===== src/rtl/sum_splitter.sv =====
// rtl/sum_splitter.sv - enumerates every operand triple summing to a latched target
module sum_splitter #(
    parameter int WIDTH = 4
) (
    input  logic             clk,
    input  logic             rst_n,
    input  logic             start,
    input  logic [WIDTH-1:0] target,
    input  logic             abort,
    input  logic             out_ready,
    output logic             out_valid,
    output logic [WIDTH-1:0] op1,
    output logic [WIDTH-1:0] op5,
    output logic [WIDTH-1:0] op3,
    output logic             last,
    output logic             busy,
    output logic             done
);

    localparam logic [WIDTH-1:0] MAX = {WIDTH{1'b1}};

    typedef enum logic [1:0] {
        IDLE = 2'd0,
        RUN  = 2'd1,
        DONE = 2'd2
    } state_t;

    state_t           state;
    state_t           state_n;
    logic [WIDTH-1:0] a;
    logic [WIDTH-1:0] b;
    logic [WIDTH-1:0] t;
    logic             run;
    logic             xfer;
    logic             at_end;

    assign run    = (state == RUN);
    assign xfer   = run && out_ready;
    assign at_end = (a == MAX) && (b == MAX);

    // Outputs decode straight from the registered counters so they hold during stalls
    always_comb begin
        out_valid = run;
        op1       = '0;
        op5       = '0;
        op3       = '0;
        last      = 1'b0;
        busy      = (state != IDLE);
        done      = (state == DONE);
        if (run) begin
            op1  = a;
            op5  = b;
            op3  = t - a - b;
            last = at_end;
        end
    end

    // Next-state decode; abort beats the final transfer so no done pulse follows it
    always_comb begin
        state_n = state;
        case (state)
            IDLE: begin
                if (start) begin
                    state_n = RUN;
                end
            end
            RUN: begin
                if (abort) begin
                    state_n = IDLE;
                end else if (xfer && at_end) begin
                    state_n = DONE;
                end
            end
            DONE: begin
                state_n = IDLE;
            end
            default: begin
                state_n = IDLE;
            end
        endcase
    end

    // State register, target latch and (a, b) counter advanced only by a transfer
    always_ff @(posedge clk) begin
        if (!rst_n) begin
            state <= IDLE;
            a     <= '0;
            b     <= '0;
            t     <= '0;
        end else begin
            state <= state_n;
            if (state == IDLE && start) begin
                t <= target;
                a <= '0;
                b <= '0;
            end else if (xfer) begin
                b <= b + 1'b1;
                if (b == MAX) begin
                    a <= a + 1'b1;
                end
            end
        end
    end

endmodule


===== config.mk =====
export PLATFORM = ihp-sg13g2
export DESIGN_NAME = sum_splitter
export DESIGN_NICKNAME = d
export VERILOG_FILES = /design/src/rtl/sum_splitter.sv
export SDC_FILE = /design/constraint.sdc
export NUM_CORES = 1
export LEC_CHECK = 0
export ABC_CLOCK_PERIOD_IN_PS = 1260
export BUFFER_PORTS_ARGS = -buffer_cell sg13g2_buf_2
export CAP_MARGIN = 15
export CORE_AREA = 25 25 88 91
export CTS_CLUSTER_SIZE = 6
export DETAILED_ROUTE_END_ITERATION = 7
export DIE_AREA = 0 0 113 116
export MAX_ROUTING_LAYER = Metal4
export PLACE_DENSITY_LB_ADDON = 0.25
export SLEW_MARGIN = 15
export SYNTH_ARGS = -nofsm -noshare
export SYNTH_HDL_FRONTEND = slang
export SYNTH_SLANG_ARGS = --single-unit

===== constraint.sdc =====
create_clock -name clk -period 1.26 [get_ports clk]
set_clock_uncertainty 0.2 [all_clocks]
set_input_delay 0.252 -clock clk [delete_from_list [all_inputs] [get_ports clk]]
set_output_delay 0.252 -clock clk [all_outputs]
set_load 0.01 [all_outputs]

==> results of run 1 <==
-- metal layers --
metal	up-vias	GRT usage, %	routed length [µm]
Metal2	439	12.5	2500
Metal4	0	0.352	137
Metal1	532	-	-
Metal5	-	-	0
Metal3	22	5.12	1320
-- metrics by stage --
step / TNS, ns / hold WS, ns / setup slack [ns] / total power [mW] / area [µm²]
after floorplan: -0.0171 / 0.114 / -0.0119 / 0.686 / 1860
after global placement: -0.142 / 0.193 / -0.0616 / 0.720 / 2270
after detailed placement: -0.209 / 0.195 / -0.0985 / 0.723 / 2270
after CTS: -1.97 / 0.0510 / -0.307 / 0.871 / 2410
after global routing: -2.89 / 0.0537 / -0.409 / 0.907 / 2530
final: -1.32 / 0.0522 / -0.303 / 0.877 / 2530
-- flip-flops by register name (all words and copies together) (netlist names) --
signal / flops
a: 4
b: 4
t: 4
state: 2
-- area by class of cell --
cell class	count	share of cell area (%)
tie cells	14	4.01
repair buffers	66	24.6
clock buffers	4	1.36
inverters	5	1.15
flip-flops and latches	14	27.7
multi-input cells	93	41.2
-- cells by family (layout without fill, tap and decap cells) --
family | after synthesis | count (layout) | share of synthesized area [%]
AND/OR/NAND/NOR | 61 | 61 | 31.7
XOR/XNOR | 16 | 16 | 13.4
flip-flops | 14 | 14 | 39.5
AO/OA/AOI/OAI | 10 | 10 | 5.74
buffers and inverters | 8 | 75 | 3.03
multiplexers | 6 | 6 | 6.26
other | 1 | 14 | 0.418
-- cell usage after synthesis, types with 2 or more instances --
master / count
sg13g2_a21oi_1: 3
sg13g2_and2_1: 14
sg13g2_buf_2: 2
sg13g2_dfrbpq_1: 14
sg13g2_inv_1: 5
sg13g2_mux2_1: 6
sg13g2_nand2_1: 6
sg13g2_nand2b_1: 7
sg13g2_nand4_1: 2
sg13g2_nor2_1: 14
sg13g2_nor2_2: 2
sg13g2_nor2b_1: 5
sg13g2_nor3_1: 2
sg13g2_o21ai_1: 5
sg13g2_or2_1: 3
sg13g2_xnor2_1: 9
sg13g2_xor2_1: 7
-- worst max path at each step --
stage | start | end | slack [ns] | depth (start not counted)
after floorplan | a[1] | op3[3] | -0.01 | 6
after global placement | a[1] | op3[3] | -0.06 | 6
after detailed placement | b[0] | op3[2] | -0.1 | 7
after CTS | b[0] | op3[2] | -0.31 | 6
after global routing | b[0] | op3[2] | -0.41 | 7
final | b[0] | op3[2] | -0.30 | 6
-- report_power, final --
group          switching (mW)  internal [mW]  total, mW
logic                  0.0525         0.0561      0.109
clock network          0.0960         0.0570      0.153
registers             0.00725          0.608      0.616
total                   0.156          0.721      0.877
-- critical path, delay by kind of cell (launching register included) --
kind                   cells  cell delay [ns]
AOI/OAI and AO/OA          2             0.17
buffers and inverters      1             0.09
DFF                        1             0.22
muxes                      1             0.19
and+or+nand+nor            2             0.26
-- what timing repair did --
item	in CTS	in global routing
gates cloned	0	0
hold buffers	0	0
pin swaps	12	14
gates resized for setup	9	28
setup endpoints to repair	19	23
setup buffers	13	7
==> results by stage, run 1 <==
Route:
- In this run the remaining antenna-violating nets after routing total 0.
- In the routed design, unresolved DRC markers number 0.
- The total via count after detailed routing is 993.
- In the routed layout, each cell is associated on average with a via count of 5.07.
- The total wirelength of the detailed-routed design is 3.96 mm.
- For this block, the initial DRC count from the detailed router was 40.
- The count of TritonRoute iterations in the first routing pass is 4.
- The wire length per cell is 20.2 µm.

Cells and area:
- The number of nets in the finished design is 206.
- Relative to the synthesized area, the layout overhead comes to 45.8%.
- The leading cell type in the layout, fill and taps excluded is sg13g2_buf_2.
- Fill cells in the final layout number 215.
- The area taken by flip-flops and latches is 702 µm².
- Cells with a size suffix above 1 make up 34.7% of the layout.
- In the layout the commonest cells are 38 x sg13g2_buf_2, 27 x sg13g2_buf_1, 14 x sg13g2_and2_1, 14 x sg13g2_tiehi, 13 x sg13g2_nor2_1.
- The combined area of the multi-input logic cells is 1040 µm².
- Cells fill 63.2% of the core in the end.
- After the flow finishes, the layout carries non-filler instances totaling 196.
- The number of antenna diodes is 0.

Die:
- 25 I/O pins were placed.
- The die area is 13,100 µm².
- The starting density of the core is 43.3%.
- Across the placement rows, the number of tap cells is 0.
- The row count is 17.
- The core region is 4010 µm².
- In this run the vertical extent of the chip is 116 µm.
- The die width is 113 µm.

Hold path:
- The path type of the worst min-delay path is in -> reg.
- The worst hold path passes through 3 cells.
- The worst hold path begins at rst_n.
- The capture endpoint of the worst hold path is state[0].

Setup path:
- The endpoint identified for the worst register-to-register timing path is a[3].
- The kind of critical path is reg -> out.
- The cell type of the slowest stage on the worst timing path is sg13g2_dfrbpq_2.
- Across all register-to-register paths, the minimum setup slack is -0.07 ns.
- In this design, the stage delay of the slowest critical-path cell is 0.22 ns.
- The worst setup path is captured at an output port.
- The worst path arrival time is 1.11 ns.
- The worst register-to-register path begins at b[0].
- The most frequent cell on the critical path is sg13g2_a21oi_2.
- Walking the worst path, the cells encountered are nand2b_2 -> a21oi_2 -> mux2_1 -> or3_1 -> a21oi_2 -> buf_2.
- The worst-path maximum fanout is 4.
- The depth of the worst register-to-register path is 8.
- The worst setup path is launched from a flop.
- At the worst endpoint, the required time is 0.81 ns.

Synth:
- The cell area that synthesis handed to floorplanning was 1740 µm².
- Of the post-synthesis cell area, the dominant cell type holds 39.5%.
- Of the synthesized area, sequential elements account for 39.5%.
- The dominant synthesized flop cell is sg13g2_dfrbpq_1.
- After synthesis, the cell types taking the most area are sg13g2_dfrbpq_1 39%, sg13g2_xnor2_1 7.5%, sg13g2_and2_1 7.3%.
- Synthesis inferred 14 register bits.
- The synthesized design spends more area on one cell type than any other, namely sg13g2_dfrbpq_1.
- The number of different library cells used by synthesis comes to 27.
- The number of instances in the synthesized netlist is 116.
- Averaged over all synthesized cells, the footprint is 15.0 µm².
- The number of synthesis warnings is 1.

Clock network:
- The CTS tree is built.
- In this run the deepest clock path goes through 2 buffers.
- At the later pin of the worst-skew pair, clock insertion delay measures 0.18 ns.
- Clock-pin slew was measured on the worst setup and hold paths at 0.09 ns.
- In this run the number of H-tree levels came out at 1.
- The total clock buffers created by CTS is 3.
- The root buffer cell is sg13g2_buf_2.
- The number of sinks on the clock net is 14.

Job:
- The max-capacitance violation count is 0.

Power:
- The maximum vdd ir drop is 6.11 mV.
- The standby leakage power is 107 nW.
- The power density over the cells is 346 nW/µm².

STA:
- Static timing analysis puts the maximum clock frequency at 0.640 GHz.
- The max-fanout violation count came to 0.
- The worst pin sits at a relative slew slack of 92.9%.
- The final setup slack of the worst path is -0.303 ns.
- Setup repair after global routing could not meet its margin everywhere.
- The number of slew-limit violations in the final report is 0.
- The total setup violations reported at the end of the flow is 17.
- The slew at the pin with the worst max-slew slack is 0.178 ns.
- The worst path in the final design needs a cycle of 1.56 ns, including I/O delays and setup.
- The final-report hold violation count came to 0.
- The fraction of the cycle the final worst path needs is 124%.

GRT:
- The first-pass GRT wire length is 6.25 mm.
- The number of antenna violations at the first check in global routing is 0.
- In the global route stage, overall resource usage came out at 5.92%.
- The via count of the first global-routing pass is 975.
- The total grt overflow is 0.
- Entering global routing, the biggest net connects 9 pins.

Placement:
- The weighted congestion reported at the end of routability-driven placement is 0.602.
- The HPWL reported at the end of detailed placement is 3.09 mm.
- The number of placed instances, taps included, is 180.
- Buffers placed on the I/O ports in this run total 24.

Outcome:
- The checks that failed: negative setup slack.
- The run finished, with violations left.
(Power assumes the default switching activity.)
==> run 2: changes to the inputs <==
- SETUP_SLACK_MARGIN: default -> 0.4
==> results by stage, run 2 (synthesis gave the netlist of run 1 again) <==
Outcome:
- The run finished, with violations left.
- The checks that failed: negative setup slack.

Cells and area:
- The largest registers in the layout are a x4, b x4, t x4.
- Leaving out fill and tap cells, the most frequent cell in the layout is sg13g2_buf_2.
- 0 antenna diodes ended up in the layout.
- Measured on the finished design, the core utilization comes to 66.6%.
- Leaving out fill and tap cells, the most frequent cells in the layout are 36 x sg13g2_buf_2, 30 x sg13g2_buf_1, 14 x sg13g2_and2_1, 14 x sg13g2_tiehi, 12 x sg13g2_nor2_1.
- Once layout is complete, the cells apart from fillers number 202.
- The share of final-layout standard cells stronger than drive strength 1 is 38.1%.
- The final layout contains 212 nets.
- Relative to the synthesized area, the layout overhead comes to 53.5%.

Die:
- The die is 116 µm tall.
- After floorplanning, the core was divided into 17 placement rows.
- The die covers 13,100 µm².
- The starting density of the core is 43.3%.
- The core region is 4010 µm².
- Pin placement for this block handled 25 I/O pins.
- The die is 113 µm wide.
- The flow inserted 0 tap cells.

Setup path:
- Together, buffers and inverters on the worst path number 1.
- The kind of cell with the highest combined delay along the critical path is flip-flops.
- The most frequent cell on the critical path is sg13g2_xnor2_1.
- At the worst endpoint, the required time is 0.81 ns.
- In this design, the stage delay of the slowest critical-path cell is 0.23 ns.
- The kind of critical path is reg -> out.
- The critical path goes through xnor2_1 -> xnor2_1 -> a21o_1 -> o21ai_1 -> mux2_1 -> buf_2.
- Along the worst path, the maximum fanout reaches 2.
- For this design, the slowest cell found on the critical path is sg13g2_dfrbpq_2.
- STA classifies the critical path startpoint as a flop.
- STA puts the critical path data arrival time at 1.11 ns.
- STA classifies the critical path endpoint as an output port.

STA:
- Setup slack on the critical path of the routed design comes to -0.307 ns.
- The final-report hold violation count is 0.
- At the pin with the least slew margin, the transition time is 0.163 ns.
- The smallest clock period supported by the final layout is computed as 1.57 ns.
- For this run, the top clock speed supported by timing is 0.638 GHz.
- The total setup violations reported at the end of the flow is 21.
- The max-fanout violation count is 0.
- The fraction of the cycle the final worst path needs is 124%.
- In this run the tightest slew margin relative to its limit is 93.5%.
- The number of slew-limit violations in the final report is 0.
- Setup repair after global routing could not meet its margin everywhere.

Route:
- The detailed router finished its first iteration with 104 violations.
- The first TritonRoute pass finished after 4 iterations.
- The total via count after detailed routing is 1,023.
- The routed length on Metal2 is 2.50 mm.
- The wire length per cell is 20.4 µm.
- The number of nets with antenna violations after routing is 0.
- The highest layer touched by signal routing is Metal4.
- Summed over all nets, wire length on Metal3 after detailed routing comes to 1.43 mm.
- After detailed routing, the number of remaining DRC violations is 0.
- The via density per instance is 5.06.
- In the detailed route, the total length drawn on Metal4 is 191 µm.
- After detailed routing, the total wire length is 4.12 mm.

Clock network:
- Clock tree synthesis selected as its root buffer the cell sg13g2_buf_2.
- The CTS tree is built.
- The maximum root-to-sink buffer count is 2.
- The post-cts hold buffer count is 0.
- Counting the buffers created by CTS gives 3.
- The maximum level of the CTS H-tree is 1.
- The clock reaches the later pin of the worst-skew pair after 0.18 ns.
- The register clock-pin slew on the reported worst setup and hold paths is 0.09 ns.
- The number of sinks on the clock net is 14.

Power:
- The clock network is responsible for 17.2% of the overall power.
- The maximum vdd ir drop is 3.25 mV.
- The combinational cell fraction of total power is 13.0%.
- The share of total power dissipated in sequential elements is 69.8%.
- The total design power is 881 µW.
- Power spread over the standard cell area amounts to 330 nW/µm².
- The analysis attributes to cell leakage a power of 101 nW.
- The internal portion of the total power is 725 µW.
- For this design the total switching power over the nets is 155 µW.
- The switching share of total power is 17.6%.

Job:
- The tool flagged a number of max-cap violations equal to 0.

Placement:
- Counting tap cells, the placed design contains a total of 177 instances.
- The HPWL reported at the end of detailed placement is 3.14 mm.
- The quantity of I/O buffers inserted on ports is 24.
- Routability-driven placement finished with a final weighted congestion of 0.602.
- The setup slack after placement is -0.109 ns.

GRT:
- The total grt overflow is 0.
- The number of antenna violations at the first check in global routing was 0.
- The via count of the first global-routing pass is 1,033.
- The first global-routing pass estimated 6.46 mm of wire.
- Entering global routing, the biggest net connects 9 pins.
- The global-route usage over all layers is 6.03%.

Hold path:
- The path class of the tightest hold or removal check is in -> reg.
-- run 2: cell count changes in the layout (fill, tap and decap cells not counted), sizes merged --
cell and delta:
buf +6
-- run 2: final timing paths --
kind / endpoint / cells past startpoint / slack, ns / start
min: state[0] / 3 / 0.07 / rst_n
max reg2reg: state[0] / 11 / -0.19 / a[0]
max: op3[3] / 6 / -0.31 / a[2]
min reg2reg: t[3] / 2 / 0.21 / t[3]
-- run 2: timing repair --
| item | in CTS | in global routing |
|---|---|---|
| resized for setup | 28 | 12 |
| setup buffers | 15 | 6 |
| endpoints found under the setup margin | 30 | 30 |
| pin swaps | 11 | 8 |
-- run 2: final cells by class --
type                    count  area (µm²)
clock buffers               4        34.5
fillers                   212        1340
inverters                   5        32.7
multi-input cells          93        1060
flip-flops and latches     14         704
tie cells                  14         102
repair buffers             72         737
-- run 2: metal layers --
| metal | GRT usage (%) | vias up |
|---|---|---|
| Metal5 | - | - |
| Metal1 | - | 542 |
| Metal2 | 13.0 | 444 |
| Metal3 | 5.24 | 37 |
| Metal4 | 0 | 0 |
-- run 2: power by group through the flow --
stage	logic [mW]	clock network [mW]	registers, mW
floorplan	0.0671	0	0.627
global placement	0.0947	0	0.628
detailed placement	0.0968	0	0.628
CTS	0.111	0.157	0.614
global route	0.124	0.174	0.614
finish	0.114	0.151	0.615
-- run 2: worst reg2reg max path, stage delays in order (launching register included) --
cell and delay [ns]:
sg13g2_dfrbpq_2 0.25, sg13g2_buf_8 0.09, sg13g2_and2_1 0.08, sg13g2_nand4_1 0.11
sg13g2_buf_2 0.12, sg13g2_buf_1 0.07, sg13g2_buf_1 0.06, sg13g2_buf_1 0.06
sg13g2_buf_1 0.06, sg13g2_buf_2 0.07, sg13g2_o21ai_1 0.09, sg13g2_a21oi_1 0.07
-- run 2: per-stage QoR --
| step | TNS, ns | instance area [µm²] | hold WS [ns] |
|---|---|---|---|
| floorplan | -0.0115 | 1910 | 0.114 |
| global placement | -0.150 | 2270 | 0.186 |
| CTS | -1.63 | 2570 | 0.0618 |
| global route | -3.80 | 2670 | 0.0601 |
| detailed placement | -0.217 | 2270 | 0.196 |
| finish | -2.04 | 2670 | 0.0725 |
==> run 3: changes to the inputs <==
- CORE_AREA: 25 25 88 91 -> default
- CORE_MARGIN: default -> 25
- CORE_UTILIZATION: default -> 30
- DIE_AREA: 0 0 113 116 -> default
- REMOVE_ABC_BUFFERS: default -> 1
- SETUP_SLACK_MARGIN: 0.4 -> default
==> results by stage, run 3 (synthesis gave the netlist of run 1 again) <==
Outcome:
- The flow ran to the end, but the final reports show violations.
- The final reports fail on negative setup slack.

Placement:
- The post-place instance area is 2290 µm².
- The count of buffers added on input and output ports is 24.
- The number of placed instances, taps included, is 184.
- The HPWL reported at the end of detailed placement is 3.09 mm.
- The congestion estimate from routability-driven global placement came to 0.619.
- The setup slack after placement is -0.118 ns.

Route:
- The number of remaining DRC errors is 0.
- Dividing the detail-routed wire length by the instance count gives 19.7 µm.
- The count of TritonRoute iterations in the first routing pass is 4.
- The number of design-rule violations left by the first detailed-router iteration is 25.
- The total via count after detailed routing is 926.
- Once detail routing completed, the nets flagged for antenna violations numbered 0.
- The total wirelength of the detailed-routed design is 3.83 mm.
- In the routed layout, each cell is associated on average with a via count of 4.77.

Die:
- Across the placement rows, the number of tap cells is 0.
- In this run the count of I/O pins placed on the die edge is 25.
- In this run the standard cell core region covers 5410 µm².
- The die is 126 µm tall.
- Once the floorplan was initialized, standard cells occupied 32.1% of the core.
- The die covers 15,900 µm².
- The row count is 19.
- The floorplan step set the die width to 126 µm.

Clock network:
- The number of sinks on the clock net is 14.
- The CTS tree is built.
- CTS built an H-tree with a depth of 1.
- The total clock buffers created by CTS is 3.
- The clock passes through at most 2 buffers.
- After clock tree synthesis, the clock-pin slew on the worst setup and hold paths is 0.05 ns.
- The latest clock arrival within the worst-skew pair is 0.17 ns.
- The root buffer cell is sg13g2_buf_4.

Setup path:
- The startpoint type of the worst setup path is a flop.
- The endpoint type of the worst setup path is an output port.
- The depth of the worst register-to-register path is 8.
- The kind of critical path is reg -> out.
- The required time at the endpoint of the critical path is 0.81 ns.
- Of all nets on the critical path, the largest fanout is 3.
- At the worst endpoint, the arrival time is 1.09 ns.

GRT:
- The total overflow left after global routing is 0.
- The first global-routing pass estimated 5.77 mm of wire.
- The pin count of the biggest net entering global routing is 9.
- The via count of the first global-routing pass is 946.
- The number of antenna violations at the first check in global routing came to 0.
- The global-route usage over all layers is 4.51%.

STA:
- At the pin with the least slew margin, the transition time is 0.157 ns.
- The number of slew-limit violations in the final report is 0.
- The achievable clock frequency is 0.650 GHz.
- Across all hold checks on the routed design, the worst slack comes to 0.0614 ns.
- Headroom to the max-slew limit came out at 93.8%.
- Setup violations remaining at the end of the flow were counted as 15.
- The final-report hold violation count came to 0.
- Setup repair after global routing could not meet its margin everywhere.
- Once routing completed, OpenROAD measured the worst setup slack at -0.278 ns.
- After layout, the minimum clock period comes to 1.54 ns.
- The fraction of the cycle the final worst path needs is 122%.
- The max-fanout violation count is 0.

Cells and area:
- The number of non-filler instances in the completed layout is 194.
- The post-route cell area is 2560 µm².
- The share of final-layout standard cells stronger than drive strength 1 is 35.1%.
- The library cells used most frequently in the layout, excluding fill and tap cells, are 31 x sg13g2_buf_2, 25 x sg13g2_buf_1, 14 x sg13g2_and2_1, 14 x sg13g2_nor2_1, 14 x sg13g2_tiehi.
- Summing all flip-flop and latch instances after layout gives 704 µm².
- At the end of the flow, the number of nets in the layout was 205.
- The library cell used most frequently in the layout, excluding fill and tap cells, is sg13g2_buf_2.
- The number of fill cells is 340.
- The number of antenna diodes is 0.
- The synthesis-to-layout area growth is 47.3%.
- The multi-input combinational cells in the finished layout cover a total of 1030 µm².
- The largest registers in the layout are a x4, b x4, t x4.

Hold path:
- The path type of the worst min-delay path is in -> reg.
- The number of cells on the worst hold path is 3.

Power:
- Power spread over the standard cell area amounts to 357 nW/µm².
- IR analysis of the VDD net gives a maximum drop of 3.44 mV.
- The standby leakage power is 192 nW.
- The total design power is 915 µW.

Job:
- The tool flagged a number of max-cap violations equal to 0.
==> run 3: cell types whose count changed in the layout (fill, tap and decap cells not counted), sizes merged <==
cell  change
buf       -8
==> run 3: path summary, 6_finish.rpt <==
path	from	to	slack, ns
setup / recovery	a[1]	op3[3]	-0.28
hold / removal	rst_n	state[0]	0.06
setup reg to reg	b[0]	a[0]	-0.01
hold reg to reg	t[3]	t[3]	0.21
==> run 3: per-layer routing <==
layer	vias up	global-route usage (%)	wire length, µm
Metal3	11	4.81	1560
Metal5	-	-	0
Metal2	389	8.64	2190
Metal4	0	0	84
Metal1	526	-	-
==> run 3: power breakdown <==
group          switching [mW]  internal [mW]
Combinational          0.0527         0.0623
Clock                  0.0919         0.0880
Sequential            0.00544          0.615
Total                   0.150          0.765
==> run 3: what timing repair did <==
action / in CTS / in global routing
setup buffers: 5 / 4
resized for setup: 18 / 21
endpoints found under the setup margin: 16 / 27
pin swaps: 6 / 22
hold buffers: 0 / 0
==> run 3: area by class of cell <==
| class | count | share of cell area (%) |
|---|---|---|
| tie | 14 | 3.97 |
| timing repair buffer | 65 | 25.3 |
| sequential | 14 | 27.5 |
| multi-input combinational | 93 | 40.4 |
| clock buffer | 3 | 1.70 |
| inverter | 5 | 1.13 |
==> run 3: critical path: stages, from the launching register on <==
cell and delay (ns):
sg13g2_dfrbpq_2 0.20, sg13g2_buf_1 0.08, sg13g2_nand2b_1 0.08, sg13g2_o21ai_1 0.05, sg13g2_a21o_1 0.12, sg13g2_o21ai_1 0.11
sg13g2_mux2_1 0.18, sg13g2_buf_2 0.09
==> run 3: metrics by stage <==
stage / util (%) / TNS [ns]
6_report: 47.3 / -1.25
2_1_floorplan: - / -0.132
5_1_grt: 47.3 / -2.57
4_1_cts: 45.3 / -1.32
3_5_place_dp: 42.3 / -0.293
3_3_place_gp: 42.3 / -0.263
